## config.mk

```make
export PLATFORM = ihp-sg13g2
export DESIGN_NAME = store_rmw_ctrl
export DESIGN_NICKNAME = d
export VERILOG_FILES = /design/src/rtl/store_rmw_ctrl_pkg.sv /design/src/rtl/store_merge.sv /design/src/rtl/store_rmw_ctrl.sv
export SDC_FILE = /design/constraint.sdc
export NUM_CORES = 1
export LEC_CHECK = 0
export ABC_CLOCK_PERIOD_IN_PS = 3000
export BUFFER_PORTS_ARGS = -buffer_cell sg13g2_buf_2
export CAP_MARGIN = 25
export CORE_MARGIN = 18
export CORE_UTILIZATION = 31
export DETAILED_ROUTE_END_ITERATION = 6
export GPL_ROUTABILITY_DRIVEN = 0
export SKIP_LAST_GASP = 1
export SYNTH_ARGS = -nofsm -noshare
export SYNTH_HDL_FRONTEND = slang
export SYNTH_SLANG_ARGS = --single-unit
```

## constraint.sdc

```tcl
create_clock -name clk -period 3 [get_ports clk]
set_clock_uncertainty 0.1 [all_clocks]
set_input_delay 0.3 -clock clk [delete_from_list [all_inputs] [get_ports clk]]
set_output_delay 0.3 -clock clk [all_outputs]
set_load 0.02 [all_outputs]
```

## src/rtl/store_rmw_ctrl_pkg.sv

```systemverilog
// Shared encodings for the store read-modify-write controller:
// access sizes, FSM states, default read latency and the alignment check.
package store_rmw_ctrl_pkg;

   localparam logic [1:0] SZ_ILLEGAL = 2'b00;
   localparam logic [1:0] SZ_BYTE    = 2'b01;
   localparam logic [1:0] SZ_HALF    = 2'b10;
   localparam logic [1:0] SZ_WORD    = 2'b11;

   localparam int WAIT_CYCLES_DEF = 2;

   typedef enum logic [2:0] {
      ST_IDLE  = 3'd0,
      ST_READ  = 3'd1,
      ST_WRITE = 3'd2,
      ST_DONE  = 3'd3,
      ST_ERR   = 3'd4
   } state_e;

   // Size must be encoded and the address naturally aligned for that size.
   function automatic logic access_legal(input logic [1:0] size, input logic [1:0] lane);
      logic ok;
      case (size)
         SZ_BYTE: ok = 1'b1;
         SZ_HALF: ok = ~lane[0];
         SZ_WORD: ok = (lane == 2'b00);
         default: ok = 1'b0;
      endcase
      return ok;
   endfunction

endpackage

```

## src/rtl/store_merge.sv

```systemverilog
// Combinational lane merge: overlays the store data onto the word read
// from memory, little-endian lane numbering.
module store_merge
   import store_rmw_ctrl_pkg::*;
(
   input  logic [31:0] mdr,
   input  logic [31:0] data,
   input  logic [1:0]  size,
   input  logic [1:0]  lane,
   output logic [31:0] merged
);

   // Replace only the addressed byte/half; untouched bits keep the memory value.
   always_comb begin
      merged = mdr;
      case (size)
         SZ_BYTE: begin
            case (lane)
               2'd0:    merged[7:0]   = data[7:0];
               2'd1:    merged[15:8]  = data[7:0];
               2'd2:    merged[23:16] = data[7:0];
               2'd3:    merged[31:24] = data[7:0];
               default: merged        = mdr;
            endcase
         end
         SZ_HALF: begin
            if (lane[1]) begin
               merged[31:16] = data[15:0];
            end else begin
               merged[15:0] = data[15:0];
            end
         end
         SZ_WORD: merged = data;
         default: merged = mdr;
      endcase
   end

endmodule

```

## src/rtl/store_rmw_ctrl.sv

```systemverilog
// Store controller: sub-word stores become read-modify-write sequences,
// aligned word stores write directly, misaligned/illegal requests pulse err.
module store_rmw_ctrl
   import store_rmw_ctrl_pkg::*;
#(
   parameter int WAIT_CYCLES = WAIT_CYCLES_DEF
)
(
   input  logic        clk,
   input  logic        reset_n,
   input  logic        req_valid,
   output logic        req_ready,
   input  logic [31:0] req_addr,
   input  logic [31:0] req_data,
   input  logic [1:0]  req_size,
   output logic [31:0] mem_addr,
   output logic        mem_rd,
   output logic        mem_wr,
   output logic [31:0] mem_wdata,
   input  logic [31:0] mem_rdata,
   output logic        done,
   output logic        err
);

   localparam logic [3:0] LAST_CNT = 4'(WAIT_CYCLES - 1);

   state_e      state_r, state_d;
   logic [3:0]  cnt_r, cnt_d;
   logic [31:0] addr_r, data_r, mdr_r, mdr_d, wdata_r, wdata_d, merged_s;
   logic [1:0]  size_r, lane_r;
   logic        accept_s, capture_s;
   logic        ready_r, rd_r, wr_r, done_r, err_r;

   assign accept_s = (state_r == ST_IDLE) && req_valid;

   // Next-state, read-wait counter and MDR capture strobe.
   always_comb begin
      state_d   = state_r;
      cnt_d     = 4'd0;
      capture_s = 1'b0;
      case (state_r)
         ST_IDLE: begin
            if (req_valid) begin
               if (!access_legal(req_size, req_addr[1:0])) begin
                  state_d = ST_ERR;
               end else if (req_size == SZ_WORD) begin
                  state_d = ST_WRITE;
               end else begin
                  state_d = ST_READ;
               end
            end else begin
               state_d = ST_IDLE;
            end
         end
         ST_READ: begin
            if (cnt_r == LAST_CNT) begin
               state_d   = ST_WRITE;
               capture_s = 1'b1;
            end else begin
               cnt_d = cnt_r + 4'd1;
            end
         end
         ST_WRITE: state_d = ST_DONE;
         ST_DONE:  state_d = ST_IDLE;
         ST_ERR:   state_d = ST_IDLE;
         default:  state_d = ST_IDLE;
      endcase
   end

   // The merge sees the word being captured this edge so the write data is
   // ready to register together with the MDR.
   always_comb begin
      if (capture_s) begin
         mdr_d = mem_rdata;
      end else begin
         mdr_d = mdr_r;
      end
      if (accept_s && (state_d == ST_WRITE)) begin
         wdata_d = req_data;
      end else if (capture_s) begin
         wdata_d = merged_s;
      end else begin
         wdata_d = wdata_r;
      end
   end

   store_merge u_merge (
      .mdr    (mdr_d),
      .data   (data_r),
      .size   (size_r),
      .lane   (lane_r),
      .merged (merged_s)
   );

   // State, request latches and registered output strobes decoded from next state.
   always_ff @(posedge clk) begin
      if (!reset_n) begin
         state_r <= ST_IDLE;
         cnt_r   <= 4'd0;
         addr_r  <= 32'd0;
         data_r  <= 32'd0;
         size_r  <= 2'b00;
         lane_r  <= 2'b00;
         mdr_r   <= 32'd0;
         wdata_r <= 32'd0;
         ready_r <= 1'b1;
         rd_r    <= 1'b0;
         wr_r    <= 1'b0;
         done_r  <= 1'b0;
         err_r   <= 1'b0;
      end else begin
         state_r <= state_d;
         cnt_r   <= cnt_d;
         mdr_r   <= mdr_d;
         wdata_r <= wdata_d;
         if (accept_s) begin
            addr_r <= {req_addr[31:2], 2'b00};
            data_r <= req_data;
            size_r <= req_size;
            lane_r <= req_addr[1:0];
         end
         ready_r <= (state_d == ST_IDLE);
         rd_r    <= (state_d == ST_READ);
         wr_r    <= (state_d == ST_WRITE);
         done_r  <= (state_d == ST_DONE);
         err_r   <= (state_d == ST_ERR);
      end
   end

   assign req_ready = ready_r;
   assign mem_addr  = addr_r;
   assign mem_rd    = rd_r;
   assign mem_wr    = wr_r;
   assign mem_wdata = wdata_r;
   assign done      = done_r;
   assign err       = err_r;

endmodule
```

# Word-level counts from Yosys, hierarchy flattened
# Cells that the tools add are included.
dict set report totals {
  inputBits 101
  wordCells 61
  out_inout_bits 69
  regBits 142
}
dict set report op_classes {
  bitwise_logic 3
  n_eq_ne 16
  n_addsub 1
  n_mux 20
  reduce_logical 8
}
# op count
set ops {}
lappend ops {{32-bit 2-to-1 mux} 3}
lappend ops {{32-bit case mux with 3 select lines} 1}
lappend ops {{16-bit 2-to-1 mux} 2}
lappend ops {{8-bit 2-to-1 mux} 4}
lappend ops {{2-bit equality test (second input constant)} 6}
lappend ops {{3-bit by 2-bit equality test with 1-bit output (second input constant)} 3}
lappend ops {{3-bit 2-to-1 mux} 3}
lappend ops {{3-bit case mux with 3 select lines} 1}
lappend ops {{2-bit by 1-bit equality test with 1-bit output (second input constant)} 3}
lappend ops {{3-bit by 1-bit equality test with 1-bit output (second input constant)} 2}
lappend ops {{3-bit zero test} 2}
lappend ops {{4-bit by 1-bit adder with 4-bit output (second input constant)} 1}
lappend ops {{4-bit by 1-bit equality test with 1-bit output (second input constant)} 1}
lappend ops {{2-bit zero test} 2}
lappend ops {{1-bit 2-to-1 mux} 4}
lappend ops {{3-bit equality test (second input constant)} 1}
lappend ops {{1-bit inverter} 3}
lappend ops {{1-bit case mux with 3 select lines} 1}
lappend ops {{3-bit OR reduction} 1}
lappend ops {{1-bit logical AND} 2}
lappend ops {{2-bit 2-to-1 mux} 1}
lappend ops {{2-bit nonzero test} 1}

# Longest topological paths before layout
# Gate-level depths: netlist (run 1).
dict set report depth {
  depth_word 10
  ltp_mapped 8
  mapped_depth_nobuf 5
}

# By module
# A second synthesis (run 1) with hierarchy kept.
dict set report unflattened {
  hier_cells 731
  area_unflattened_um2 12853.3
}
# module seq_area_each_um2 instances cells_each area_per_inst_um2
set by_module_without_submodules {}
lappend by_module_without_submodules {store_rmw_ctrl 6907.4 1 614 11471.5}
lappend by_module_without_submodules {store_merge 0.0 1 117 1381.8}

# Worst setup path after synthesis (run 1)
# OpenSTA, ideal clock, no wires.
dict set report synth_path {
  kind {in2reg}
  startpoint {in req_valid}
  endpoint {reg wdata_r[22] (netlist: mem_wdata[22])}
  setup_time_ps 122
  n_path_buf 3
  t_arrival_ps 1003
  path_stages 8
  required_time_ps 2778
  slack_ps 1775
  cell_sequence {nor2b_2 > buf_8 > nand4_1 > buf_4 > buf_4 > and3_1 > o21ai_1 > a21oi_1}
}
dict set report synth_between {
  elab_chain_len 5
  elab_cells_between_ends 7
  classes_between {eq/ne (1); mux (3); reduce/logical (3)}
}
# element line_no
set synth_rtl {}
lappend synth_rtl {{start, declared} store_rmw_ctrl.sv:11} ;# input logic req_valid,
lappend synth_rtl {{3-bit 2-to-1 mux} store_rmw_ctrl.sv:43} ;# if (req_valid) begin
lappend synth_rtl {{3-bit case mux with 3 select lines} store_rmw_ctrl.sv:41} ;# case (state_r)
lappend synth_rtl {{3-bit by 2-bit equality test with 1-bit output} store_rmw_ctrl.sv:78} ;# if (accept_s && (state_d == ST_WRITE)) begin
lappend synth_rtl {{1-bit logical AND (*)} store_rmw_ctrl.sv:78}
lappend synth_rtl {{32-bit 2-to-1 mux or 2-bit nonzero test (tied branches)} n/a}
lappend synth_rtl {{end signal, assigned} store_rmw_ctrl.sv:115} ;# wdata_r <= wdata_d;
lappend synth_rtl {{end, declared} store_rmw_ctrl.sv:29} ;# logic [31:0] addr_r, data_r, mdr_r, mdr_d, wdata_r, wdata_d, merged_s;
# Mark *: on every way between the ends. The rest lies on a longest branch, timed or not.
# A chain may end at the register's enable or synchronous reset.

# Worst setup path after layout (run 1)
dict set report layout_path {
  startpoint {reg state_r[2]}
  endpoint {reg wdata_r[4] (netlist: mem_wdata[4])}
}
dict set report layout_between {
  elab_chain_len 7
  elab_cells_between_ends 16
  classes_between {eq/ne (3); mux (9); reduce/logical (4)}
}
# element line_no
set layout_rtl {}
lappend layout_rtl {{start, declared} store_rmw_ctrl.sv:27} ;# state_e state_r, state_d;
lappend layout_rtl {{start signal, assigned} store_rmw_ctrl.sv:112} ;# state_r <= state_d;
lappend layout_rtl {{3-bit by 1-bit equality test with 1-bit output} store_rmw_ctrl.sv:41}
lappend layout_rtl {{1-bit 2-to-1 mux} store_rmw_ctrl.sv:41}
lappend layout_rtl {{32-bit 2-to-1 mux} store_rmw_ctrl.sv:73} ;# if (capture_s) begin
lappend layout_rtl {{16-bit 2-to-1 mux or 8-bit 2-to-1 mux (tied branches)} {store_merge.sv:27, store_merge.sv:18}}
lappend layout_rtl {{32-bit case mux with 3 select lines} store_merge.sv:16} ;# case (size)
lappend layout_rtl {{32-bit 2-to-1 mux} store_rmw_ctrl.sv:80} ;# end else if (capture_s) begin
lappend layout_rtl {{32-bit 2-to-1 mux} store_rmw_ctrl.sv:78}
# Parallel ways exist; a longest one is shown, timed or not. The select of a mux whose other input is x is not followed.

==> results of run 1 <==
## state kept, by name, indices dropped and copies added (netlist names)
signal,flops
data_r,32
mem_wdata,32
mem_addr,30
mdr_r,10
cnt_r,4
state_r,3
lane_r,2
size_r,2
done,1
mem_rd,1
mem_wr,1
req_ready,1
## cell families (layout without fill, tap and decap cells)
logic type,after synthesis,after routing
other,2,121
xor gates and xnor gates,3,3
DFF,119,119
buffers and inverters,76,332
AOI/OAI and AO/OA,191,191
muxes,18,18
and+or+nand+nor,267,267
## worst min path at each step
stage / from / end
2_1_floorplan: data_r[24] / data_r[24]
3_3_place_gp: data_r[20] / data_r[20]
3_5_place_dp: data_r[23] / data_r[23]
4_1_cts: req_addr[13] / mem_addr[13]
5_1_grt: req_data[23] / data_r[23]
6_report: req_addr[29] / mem_addr[29]
## timing repair
| action | in CTS | in global routing |
|---|---|---|
| setup buffers | 0 | 0 |
| hold buffers | 26 | 3 |
| hold endpoints to repair | 26 | 3 |
| endpoints found under the setup margin | 0 | 0 |
## tightest hold or removal path: cells and delay by family
kind	cells	cell delay, ns
compound gates	1	0.05
buf+inv	1	0.06
simple gates	1	0.03
## through the flow
stage	total power [uW]	setup slack, ns	cells
after floorplan	2496	1.775	795
after global placement	2630	1.308	964
after detailed placement	2635	1.249	964
after CTS	4887	1.339	1048
after global routing	5029	1.189	1051
final	4870	1.341	1051
## power groups by stage
stage	combinational (uW)	sequential, uW	clock [uW]
after floorplan	189	2310	0
after global placement	330	2300	0
after detailed placement	333	2300	0
after CTS	355	2290	2250
after global routing	399	2290	2340
final	359	2280	2230
## per-layer routing
metal	vias up	track usage, %	share of wire, %
Metal5	-	0	0
Metal3	73	12.93	46
Metal2	2571	17.94	53
Metal4	0	0.1117	1.5
Metal1	3024	-	-
## cells in the final DEF, fill, tap and decap left out
| master | Yosys | routed |
|---|---|---|
| a221oi_1 | 14 | 14 |
| and3_1 | 7 | 7 |
| o21ai_1 | 30 | 30 |
| a21oi_2 | 3 | 3 |
| tielo | 1 | 2 |
| nor3_1 | 4 | 4 |
| and4_1 | 3 | 3 |
| buf_16 | 1 | 16 |
| a21o_1 | 25 | 25 |
| inv_4 | 1 | 1 |
| mux2_2 | 10 | 10 |
| dfrbpq_1 | 119 | 119 |
| nor2_2 | 4 | 4 |
| nand2_1 | 177 | 177 |
| tiehi | 1 | 119 |
| nand2b_1 | 6 | 6 |
| nand3_1 | 19 | 19 |
| nand4_1 | 2 | 2 |
| buf_2 | 18 | 167 |
| and2_1 | 17 | 17 |
| or2_1 | 2 | 2 |
| nand3b_1 | 2 | 2 |
| mux2_1 | 8 | 8 |
| xor2_1 | 3 | 3 |
| nor2b_1 | 6 | 6 |
| a21oi_1 | 90 | 90 |
| dlygate4sd3_1 | 0 | 29 |
| nor2b_2 | 5 | 5 |
| a22oi_1 | 29 | 29 |
| nand2_2 | 4 | 4 |
| buf_1 | 19 | 59 |
| buf_8 | 7 | 33 |
| inv_1 | 18 | 27 |
| nor2_1 | 9 | 9 |
## cell type report
type | instances | area, um2
inverters | 19 | 108.9
flip-flops and latches | 119 | 5830
fillers | 2176 | 19720
repair buffers | 255 | 2417
clock inverters | 9 | 48.99
clock buffers | 49 | 1504
multi-input cells | 479 | 4527
tie cells | 121 | 878.2
==> results.py, run 1 <==
metrics = {
    "setup_path": {
        "worstSetupPathType": "reg2reg",
        "r2r_setup_slack_ns": 1.34,
        "setup.worst_path.start_class": "flop",
        "crit_required_ns": 3.14,
        "worstReg2RegStart": "state_r[2]",
        "arrival_ns": 1.80,
        "crit_path_start": "state_r[2]",
        "slowest_stage": "nand4_1",
        "cpMostUsedCell": "buf_1",
        "crit_fanout": 8,
        "r2r_cells": 8,
        "worstPathCellList": "nor2_2 -> buf_1 -> nand4_1 -> buf_1 -> buf_1 -> nand3_1 -> a21o_1 -> o21ai_1",
        "critPathTopFamily": "buffers and inverters",
        "crit_path_end": "mem_wdata[4]",
        "endpoint_kind": "flop",
        "cp_num_cells": 8,
        "reg2reg_to": "mem_wdata[4]",
        "slowest_delay_ns": 0.30,
        "crit_buf_inv": 3,
    },
    "synthesis": {
        "syn_area_um2": 11170,
        "synthTopCellsByCount": "nand2_1 (177), dfrbpq_1 (119), a21oi_1 (90), o21ai_1 (30), a22oi_1 (29)",
        "synth_simple_gate_area_share_pct": 19.44,
        "synthDistinctLibCells": 34,
        "postSynthAreaPerCell_um2": 16.52,
        "synth_compound_area_share_pct": 17.62,
        "synth_flop_cell": "dfrbpq_1",
        "netlist.area_leader.share_pct": 52.22,
        "yosysMostFrequentCell": "nand2_1",
        "ys_top_cells_by_area": "dfrbpq_1 (52%), nand2_1 (12%), a21oi_1 (7.3%), a21o_1 (2.8%), a22oi_1 (2.8%)",
        "yosysWarnings": 1,
        "synth_top_area_cell": "dfrbpq_1",
        "synth_comb_area_leader": "simple AND/OR/NAND/NOR gates",
        "synthXorXnorAreaFrac_pct": 0.3900,
        "syn_inst": 676,
        "ys_ff_latch": 119,
        "synth.area.mux_share_pct": 3.088,
        "ys_seq_area_share_pct": 52.22,
    },
    "grt": {
        "grt_overflow": 0,
        "track_usage_pct": 7.613,
        "grt_pass1_wl_mm": 44.10,
        "first_global_vias": 6197,
        "grt_start_max_net_pins": 17,
        "antenna_found_initial": 0,
    },
    "sta": {
        "whs_ns": 0.01650,
        "rsz0062_at_grt": "false",
        "timing.fmax_mhz": 602.9,
        "slew_headroom_pct": 83.23,
        "worstMarginPinSlew_ns": 0.4205,
        "drv_slew": 0,
        "min_period_over_period_pct": 55.29,
        "setup_violations": 0,
        "hold_viol": 0,
        "finalSetupTns_ns": 0,
        "drv_fanout": 1,
        "finalCriticalPeriod_ns": 1.659,
    },
    "drt": {
        "final_antenna_net_count": 0,
        "wl_per_cell_um": 27.84,
        "drt-total-wl_mm": 29.26,
        "metal4_length_um": 437,
        "vias": 5668,
        "wl_metal3_mm": 13.43,
        "metal2_length_mm": 15.39,
        "detail_route.first_pass.iterations": 4,
        "drt_iter0_markers": 316,
        "vias_per_cell": 5.393,
        "drcViolationCount": 0,
    },
    "floorplanning": {
        "die_x_um": 225.8,
        "core.rowCount": 49,
        "coreArea_um2": 35030,
        "nWellTaps": 0,
        "die_h_um": 225.8,
        "io_pins": 170,
        "initial_core_util_pct": 31.88,
        "dieArea_um2": 50980,
    },
    "pwr": {
        "seqPwrFrac_pct": 46.9,
        "combPwrFrac_pct": 7.4,
        "p_sw_share_pct": 18.26,
        "netSwitchingPower_uw": 889.5,
        "irDropWorstVdd_uv": 6006,
        "power_density_nw_per_um2": 318.0,
        "intPower_uw": 3979,
        "clkPwrFrac_pct": 45.7,
        "cellLeakagePower_uw": 1.316,
    },
    "cts": {
        "cts.clk_slew.worst_paths_ns": 0.02,
        "cts-root-buf": "buf_8",
        "htree_num_levels": 5,
        "cts_tree": "done",
        "clk_latency_ns": 0.36,
        "clk_path_buf_depth": 3,
        "clock-sinks": 119,
        "cts_resized": 0,
        "cts_buffers": 49,
    },
    "placed_design": {
        "port_buffers": 167,
        "place_hpwl_mm": 22.45,
        "placed_cell_area_um2": 13290,
    },
    "cells_and_area": {
        "area_growth_pct": 37.15,
        "layout-drive-gt1-share_pct": 23.12,
        "nets": 1145,
        "diodes": 0,
        "final_util_pct": 43.72,
        "fin_area_um2": 15310,
    },
    "outcome": {
        "status": "complete, but fails checks",
        "failed_checks": "fanout limit",
    },
    "run": {
        "max_cap_violations": 0,
    },
    "min_path": {
        "hold_depth": 3,
        "hp-class": "in2reg",
    },
}
Power figures use the tool's default switching activity.
==> inputs of run 2 (changes only) <==
ABC_CLOCK_PERIOD_IN_PS = 1600   (was 3000)
clock period = 1.6 ns   (was 3 ns; I/O delays follow)
==> run 2 against run 1 <==
Effect of this change: the flow still finishes with violations (fanout limit); hold slack better by 0.0092 ns; sequential share of layout area is 3.0 points lower; sequential power is 88% higher; clock power is 86% higher; worst setup slack worse by 1.3 ns; final area is 8.6% higher; final cell count is 7.9% higher; critical endpoint is now size_r[1]; highest routed layer is now Metal5.
==> results.py, run 2 (synthesis results as in run 1) <==
metrics = {
    "outcome": {
        "status": "complete, but fails checks",
        "failed_checks": "fanout limit",
    },
    "cts": {
        "cts_buffers": 49,
        "clock-sinks": 119,
        "cts_tree": "done",
        "htree_num_levels": 5,
        "clk_path_buf_depth": 3,
        "clk_latency_ns": 0.36,
        "cts-root-buf": "buf_8",
        "cts.clk_slew.worst_paths_ns": 0.02,
    },
    "sta": {
        "finalSetupTns_ns": 0,
        "hold_viol": 0,
        "slew_headroom_pct": 88.84,
        "rsz0062_at_grt": "false",
        "finalCriticalPeriod_ns": 1.511,
        "setup_violations": 0,
        "timing.fmax_mhz": 661.9,
        "drv_fanout": 1,
        "drv_slew": 0,
        "worstMarginPinSlew_ns": 0.2798,
        "min_period_over_period_pct": 94.42,
        "whs_ns": 0.02566,
    },
    "cells_and_area": {
        "final_cell_mix": "nand2_1 (177), buf_2 (175), dfrbpq_1 (119), tiehi (119), dlygate4sd3_1 (101)",
        "diodes": 0,
        "final_util_pct": 47.46,
        "nets": 1228,
        "layout-drive-gt1-share_pct": 22.40,
        "area_growth_pct": 48.88,
        "layout_commonest_cell": "nand2_1",
        "final_cell_count_no_fill": 1134,
    },
    "setup_path": {
        "crit_required_ns": 1.74,
        "worstSetupPathType": "reg2reg",
        "endpoint_kind": "flop",
        "worstPathCellList": "nor2_2 -> buf_1 -> nand2_2 -> buf_1 -> nand2_1 -> a21oi_1 -> dlygate4sd3_1",
        "crit_buf_inv": 3,
        "slowest_stage": "dlygate4sd3_1",
        "slowest_delay_ns": 0.39,
        "crit_fanout": 8,
        "critPathTopFamily": "buffers and inverters",
        "cpMostUsedCell": "buf_1",
        "arrival_ns": 1.65,
        "setup.worst_path.start_class": "flop",
    },
    "drt": {
        "drt-total-wl_mm": 29.86,
        "wl_per_cell_um": 26.33,
        "drt_iter0_markers": 275,
        "vias": 5985,
        "drcViolationCount": 0,
        "final_antenna_net_count": 0,
        "vias_per_cell": 5.278,
        "detail_route.first_pass.iterations": 4,
    },
    "pwr": {
        "cellLeakagePower_uw": 1.268,
        "power_density_nw_per_um2": 555.2,
        "p_total_uw": 9229,
        "irDropWorstVdd_uv": 10740,
    },
    "grt": {
        "use_metal4_pct": 0.1117,
        "grtUsagemetal2_pct": 18.65,
        "grt_use_metal3_pct": 12.93,
        "first_global_vias": 6452,
        "track_usage_pct": 7.770,
        "antenna_found_initial": 0,
        "grt_start_max_net_pins": 17,
        "grt-busiest-layer": "Metal2",
        "grt_overflow": 0,
        "grt_pass1_wl_mm": 45.26,
    },
    "floorplanning": {
        "io_pins": 170,
        "die_h_um": 225.8,
        "core.rowCount": 49,
        "die_x_um": 225.8,
        "coreArea_um2": 35030,
        "dieArea_um2": 50980,
        "nWellTaps": 0,
        "initial_core_util_pct": 31.88,
    },
    "placed_design": {
        "dp_cells": 972,
        "place_hpwl_mm": 22.16,
        "port_buffers": 167,
    },
    "min_path": {
        "hp-class": "in2reg",
    },
    "run": {
        "max_cap_violations": 0,
    },
}
## run 2: power breakdown
| part | internal (uW) | switching [uW] | total [uW] |
|---|---|---|---|
| sequential | 4210 | 73.3 | 4290 |
| clock | 2970 | 1160 | 4140 |
| combinational | 387 | 418 | 805 |
## run 2: final cells by class
class,count,area [um2]
Sequential cell,119,5830
Fill cell,2062,18410
Clock inverter,9,48.99
Clock buffer,49,1504
Tie cell,121,878.2
Inverter,19,108.9
Multi-Input combinational cell,479,4527
Timing Repair Buffer,338,3727
## run 2: metrics by stage
step / setup WS [ns] / area [um2]
3_5_place_dp: 0.1196 / 13400
4_1_cts: 0.04141 / 16580
3_3_place_gp: 0.2032 / 13400
5_1_grt: 0.009974 / 16620
6_report: 0.08930 / 16620
2_1_floorplan: 0.4284 / 12030
## run 2: timing repair
item                                    4_1_cts  5_1_grt
resized for setup                             0        1
endpoints found under the setup margin        0        3
setup buffers                                 0        3
endpoints found under the hold margin       107        1
hold buffers                                100        1
## run 2: worst paths after layout
path,start,to,slack [ns],cells after the start
setup / recovery,state_r[2],size_r[1],0.09,7
hold / removal,mem_rdata[15],mdr_r[15],0.03,3
setup reg to reg,state_r[2],size_r[1],0.09,7
hold reg to reg,mem_addr[24],mem_addr[24],0.19,2
## run 2: layer usage
metal | vias up | wire length, um | part of all wire [%]
Metal3 | 107 | 13520 | 45
Metal1 | 3194 | - | -
Metal2 | 2682 | 15820 | 53
Metal4 | 2 | 511 | 1.7
Metal5 | - | 10 | 0.033
## run 2: worst register-to-register path: cells and delay by family (launching register included)
| kind | cells | stage delay (ns) |
|---|---|---|
| buf+inv | 3 | 0.73 |
| compound gates | 1 | 0.06 |
| flops | 1 | 0.21 |
| simple gates | 3 | 0.29 |
==> inputs of run 3 (changes only) <==
SYNTH_HIERARCHICAL = 1   (was unset)
==> run 3 against run 2 <==
Effect of this change: the flow still finishes with violations (fanout limit); synthesized cell count rose by 8.1%; global-route usage fell by 0.21 points; flip-flop and latch count rose by 22; critical path depth rose by 3; critical path type unchanged; highest routed layer is now Metal4.
==> results.py, run 3 <==
metrics = {
    "outcome": {
        "status": "complete, but fails checks",
        "failed_checks": "fanout limit",
    },
    "sta": {
        "finalCriticalPeriod_ns": 1.510,
        "drv_fanout": 1,
        "worstMarginPinSlew_ns": 0.2802,
        "whs_ns": 0.007994,
        "min_period_over_period_pct": 94.36,
        "hold_viol": 0,
        "rsz0062_at_grt": "false",
        "setup_violations": 0,
        "slew_headroom_pct": 88.83,
        "drv_slew": 0,
        "timing.fmax_mhz": 662.3,
    },
    "synthesis": {
        "synth_flop_cell": "dfrbpq_1",
        "ys_ff_latch": 141,
        "postSynthAreaPerCell_um2": 17.59,
        "yosysWarnings": 4,
        "ys_top_cells_by_area": "dfrbpq_1 (54%), nand2_1 (7.5%), a21oi_1 (7.2%), mux2_1 (6.9%), a22oi_1 (3.8%)",
        "syn_area_um2": 12860,
        "synthDistinctLibCells": 31,
        "netlist.area_leader.share_pct": 53.74,
        "synthTopCellsByCount": "dfrbpq_1 (141), nand2_1 (133), a21oi_1 (102), mux2_1 (49), a22oi_1 (45)",
        "syn_inst": 731,
        "yosysMostFrequentCell": "dfrbpq_1",
        "synth_top_area_cell": "dfrbpq_1",
        "ys_seq_area_share_pct": 53.74,
    },
    "setup_path": {
        "worstSetupPathType": "reg2reg",
        "crit_required_ns": 1.74,
        "setup.worst_path.start_class": "flop",
        "arrival_ns": 1.65,
        "endpoint_kind": "flop",
        "crit_fanout": 8,
    },
    "cts": {
        "cts_buffers": 49,
        "htree_num_levels": 5,
        "clock-sinks": 141,
        "cts_tree": "done",
        "clk_path_buf_depth": 3,
        "cts-root-buf": "buf_8",
        "cts.clk_slew.worst_paths_ns": 0.02,
        "clk_latency_ns": 0.37,
    },
    "pwr": {
        "power_density_nw_per_um2": 545.7,
        "irDropWorstVdd_uv": 12560,
        "p_total_uw": 10150,
        "cellLeakagePower_uw": 1.510,
    },
    "placed_design": {
        "port_buffers": 167,
        "place_hpwl_mm": 25.65,
        "dp_cells": 1083,
        "placed_cell_area_um2": 15580,
    },
    "grt": {
        "first_global_vias": 6911,
        "track_usage_pct": 7.564,
        "grt_overflow": 0,
        "grt_pass1_wl_mm": 49.20,
        "antenna_found_initial": 0,
        "grt_start_max_net_pins": 17,
    },
    "floorplanning": {
        "io_pins": 170,
        "die_x_um": 239.6,
        "nWellTaps": 0,
        "initial_core_util_pct": 31.60,
        "coreArea_um2": 40680,
        "die_h_um": 239.6,
        "core.rowCount": 53,
        "dieArea_um2": 57420,
    },
    "drt": {
        "final_antenna_net_count": 0,
        "drcViolationCount": 0,
        "detail_route.first_pass.iterations": 5,
        "drt_iter0_markers": 319,
        "vias": 6473,
        "vias_per_cell": 5.250,
        "drt-total-wl_mm": 33.24,
        "wl_per_cell_um": 26.96,
    },
    "cells_and_area": {
        "area_growth_pct": 44.71,
        "diodes": 0,
        "final_cell_count_no_fill": 1233,
        "layout-drive-gt1-share_pct": 21.33,
        "final_util_pct": 45.73,
        "nets": 1323,
        "layout_commonest_cell": "buf_2",
        "final_cell_mix": "buf_2 (174), tiehi (141), dfrbpq_1 (140), nand2_1 (133), a21oi_1 (101)",
        "fin_area_um2": 18600,
    },
    "run": {
        "max_cap_violations": 0,
    },
    "min_path": {
        "hp-class": "in2reg",
    },
}
run 3: cell types whose count changed after synthesis, moves of 12 or more:
cell and delta:
buf_1 +20, a221oi_1 -14, dfrbpq_1 +22, a22oi_1 +16, nand2_1 -44, inv_1 +16, a21oi_1 +12, a21o_1 -23
mux2_1 +41, and2_1 +17
run 3: per-layer routing:
layer	share of wire (%)	routed length, um	GRT usage, %
Metal3	45	14850	12.11
Metal5	0	0	0
Metal4	2.3	754	0
Metal2	53	17640	18.87
run 3: path summary, 6_finish.rpt:
path | from | end | slack, ns | depth (start not counted)
max | cnt_r[2] | mem_wdata[21] | 0.09 | 10
min | mem_rdata[13] | mdr_r[13] | 0.008 | 3
max reg2reg | cnt_r[2] | mem_wdata[21] | 0.09 | 10
min reg2reg | mem_addr[11] | mem_addr[11] | 0.20 | 2
run 3: cell families (layout without fill, tap and decap cells):
family | after synthesis | count (layout) | share of synthesized area [%]
AND/OR/NAND/NOR | 245 | 245 | 15.60
AO/OA/AOI/OAI | 180 | 180 | 13.43
flip-flops | 141 | 141 | 53.74
buffers and inverters | 93 | 454 | 7.072
multiplexers | 67 | 67 | 9.712
XOR/XNOR | 3 | 3 | 0.3388
other | 2 | 143 | 0.1129
run 3: power by group:
group | internal, uW | switching, uW
sequential | 4970 | 72.3
combinational | 379 | 434
clock | 2990 | 1310
total | 8330 | 1820
run 3: stage by stage:
stage / setup slack, ns / TNS (ns)
2_1_floorplan: 0.02008 / 0
4_1_cts: 0.01966 / 0
3_3_place_gp: 0.04315 / 0
3_5_place_dp: -0.001576 / -0.001576
6_report: 0.09021 / 0
5_1_grt: 0.0006701 / 0
run 3: repair_timing:
item | in CTS | in global routing
hold endpoints to repair | 116 | 0
pin swaps | 1 | 1
resized for setup | 1 | 5
endpoints found under the setup margin | 1 | 17
setup buffers | 0 | 1
hold buffers | 87 | 0
run 3: area by class of cell:
cell class | count | area (um2)
fillers | 2396 | 22070
multi-input cells | 495 | 5035
inverters | 34 | 185.1
repair buffers | 358 | 3861
clock buffers | 49 | 1504
flip-flops and latches | 141 | 6909
clock inverters | 13 | 70.76
tie cells | 143 | 1038
run 3: worst max-delay path, stage by stage (launching register included):
cell and delay (ns):
dfrbpq_1 0.19, nor2_1 0.09, and4_2 0.21, buf_8 0.10, buf_8 0.08, mux2_2 0.18, mux2_1 0.12, mux2_1 0.12
inv_1 0.04, mux2_1 0.10, a21oi_1 0.06
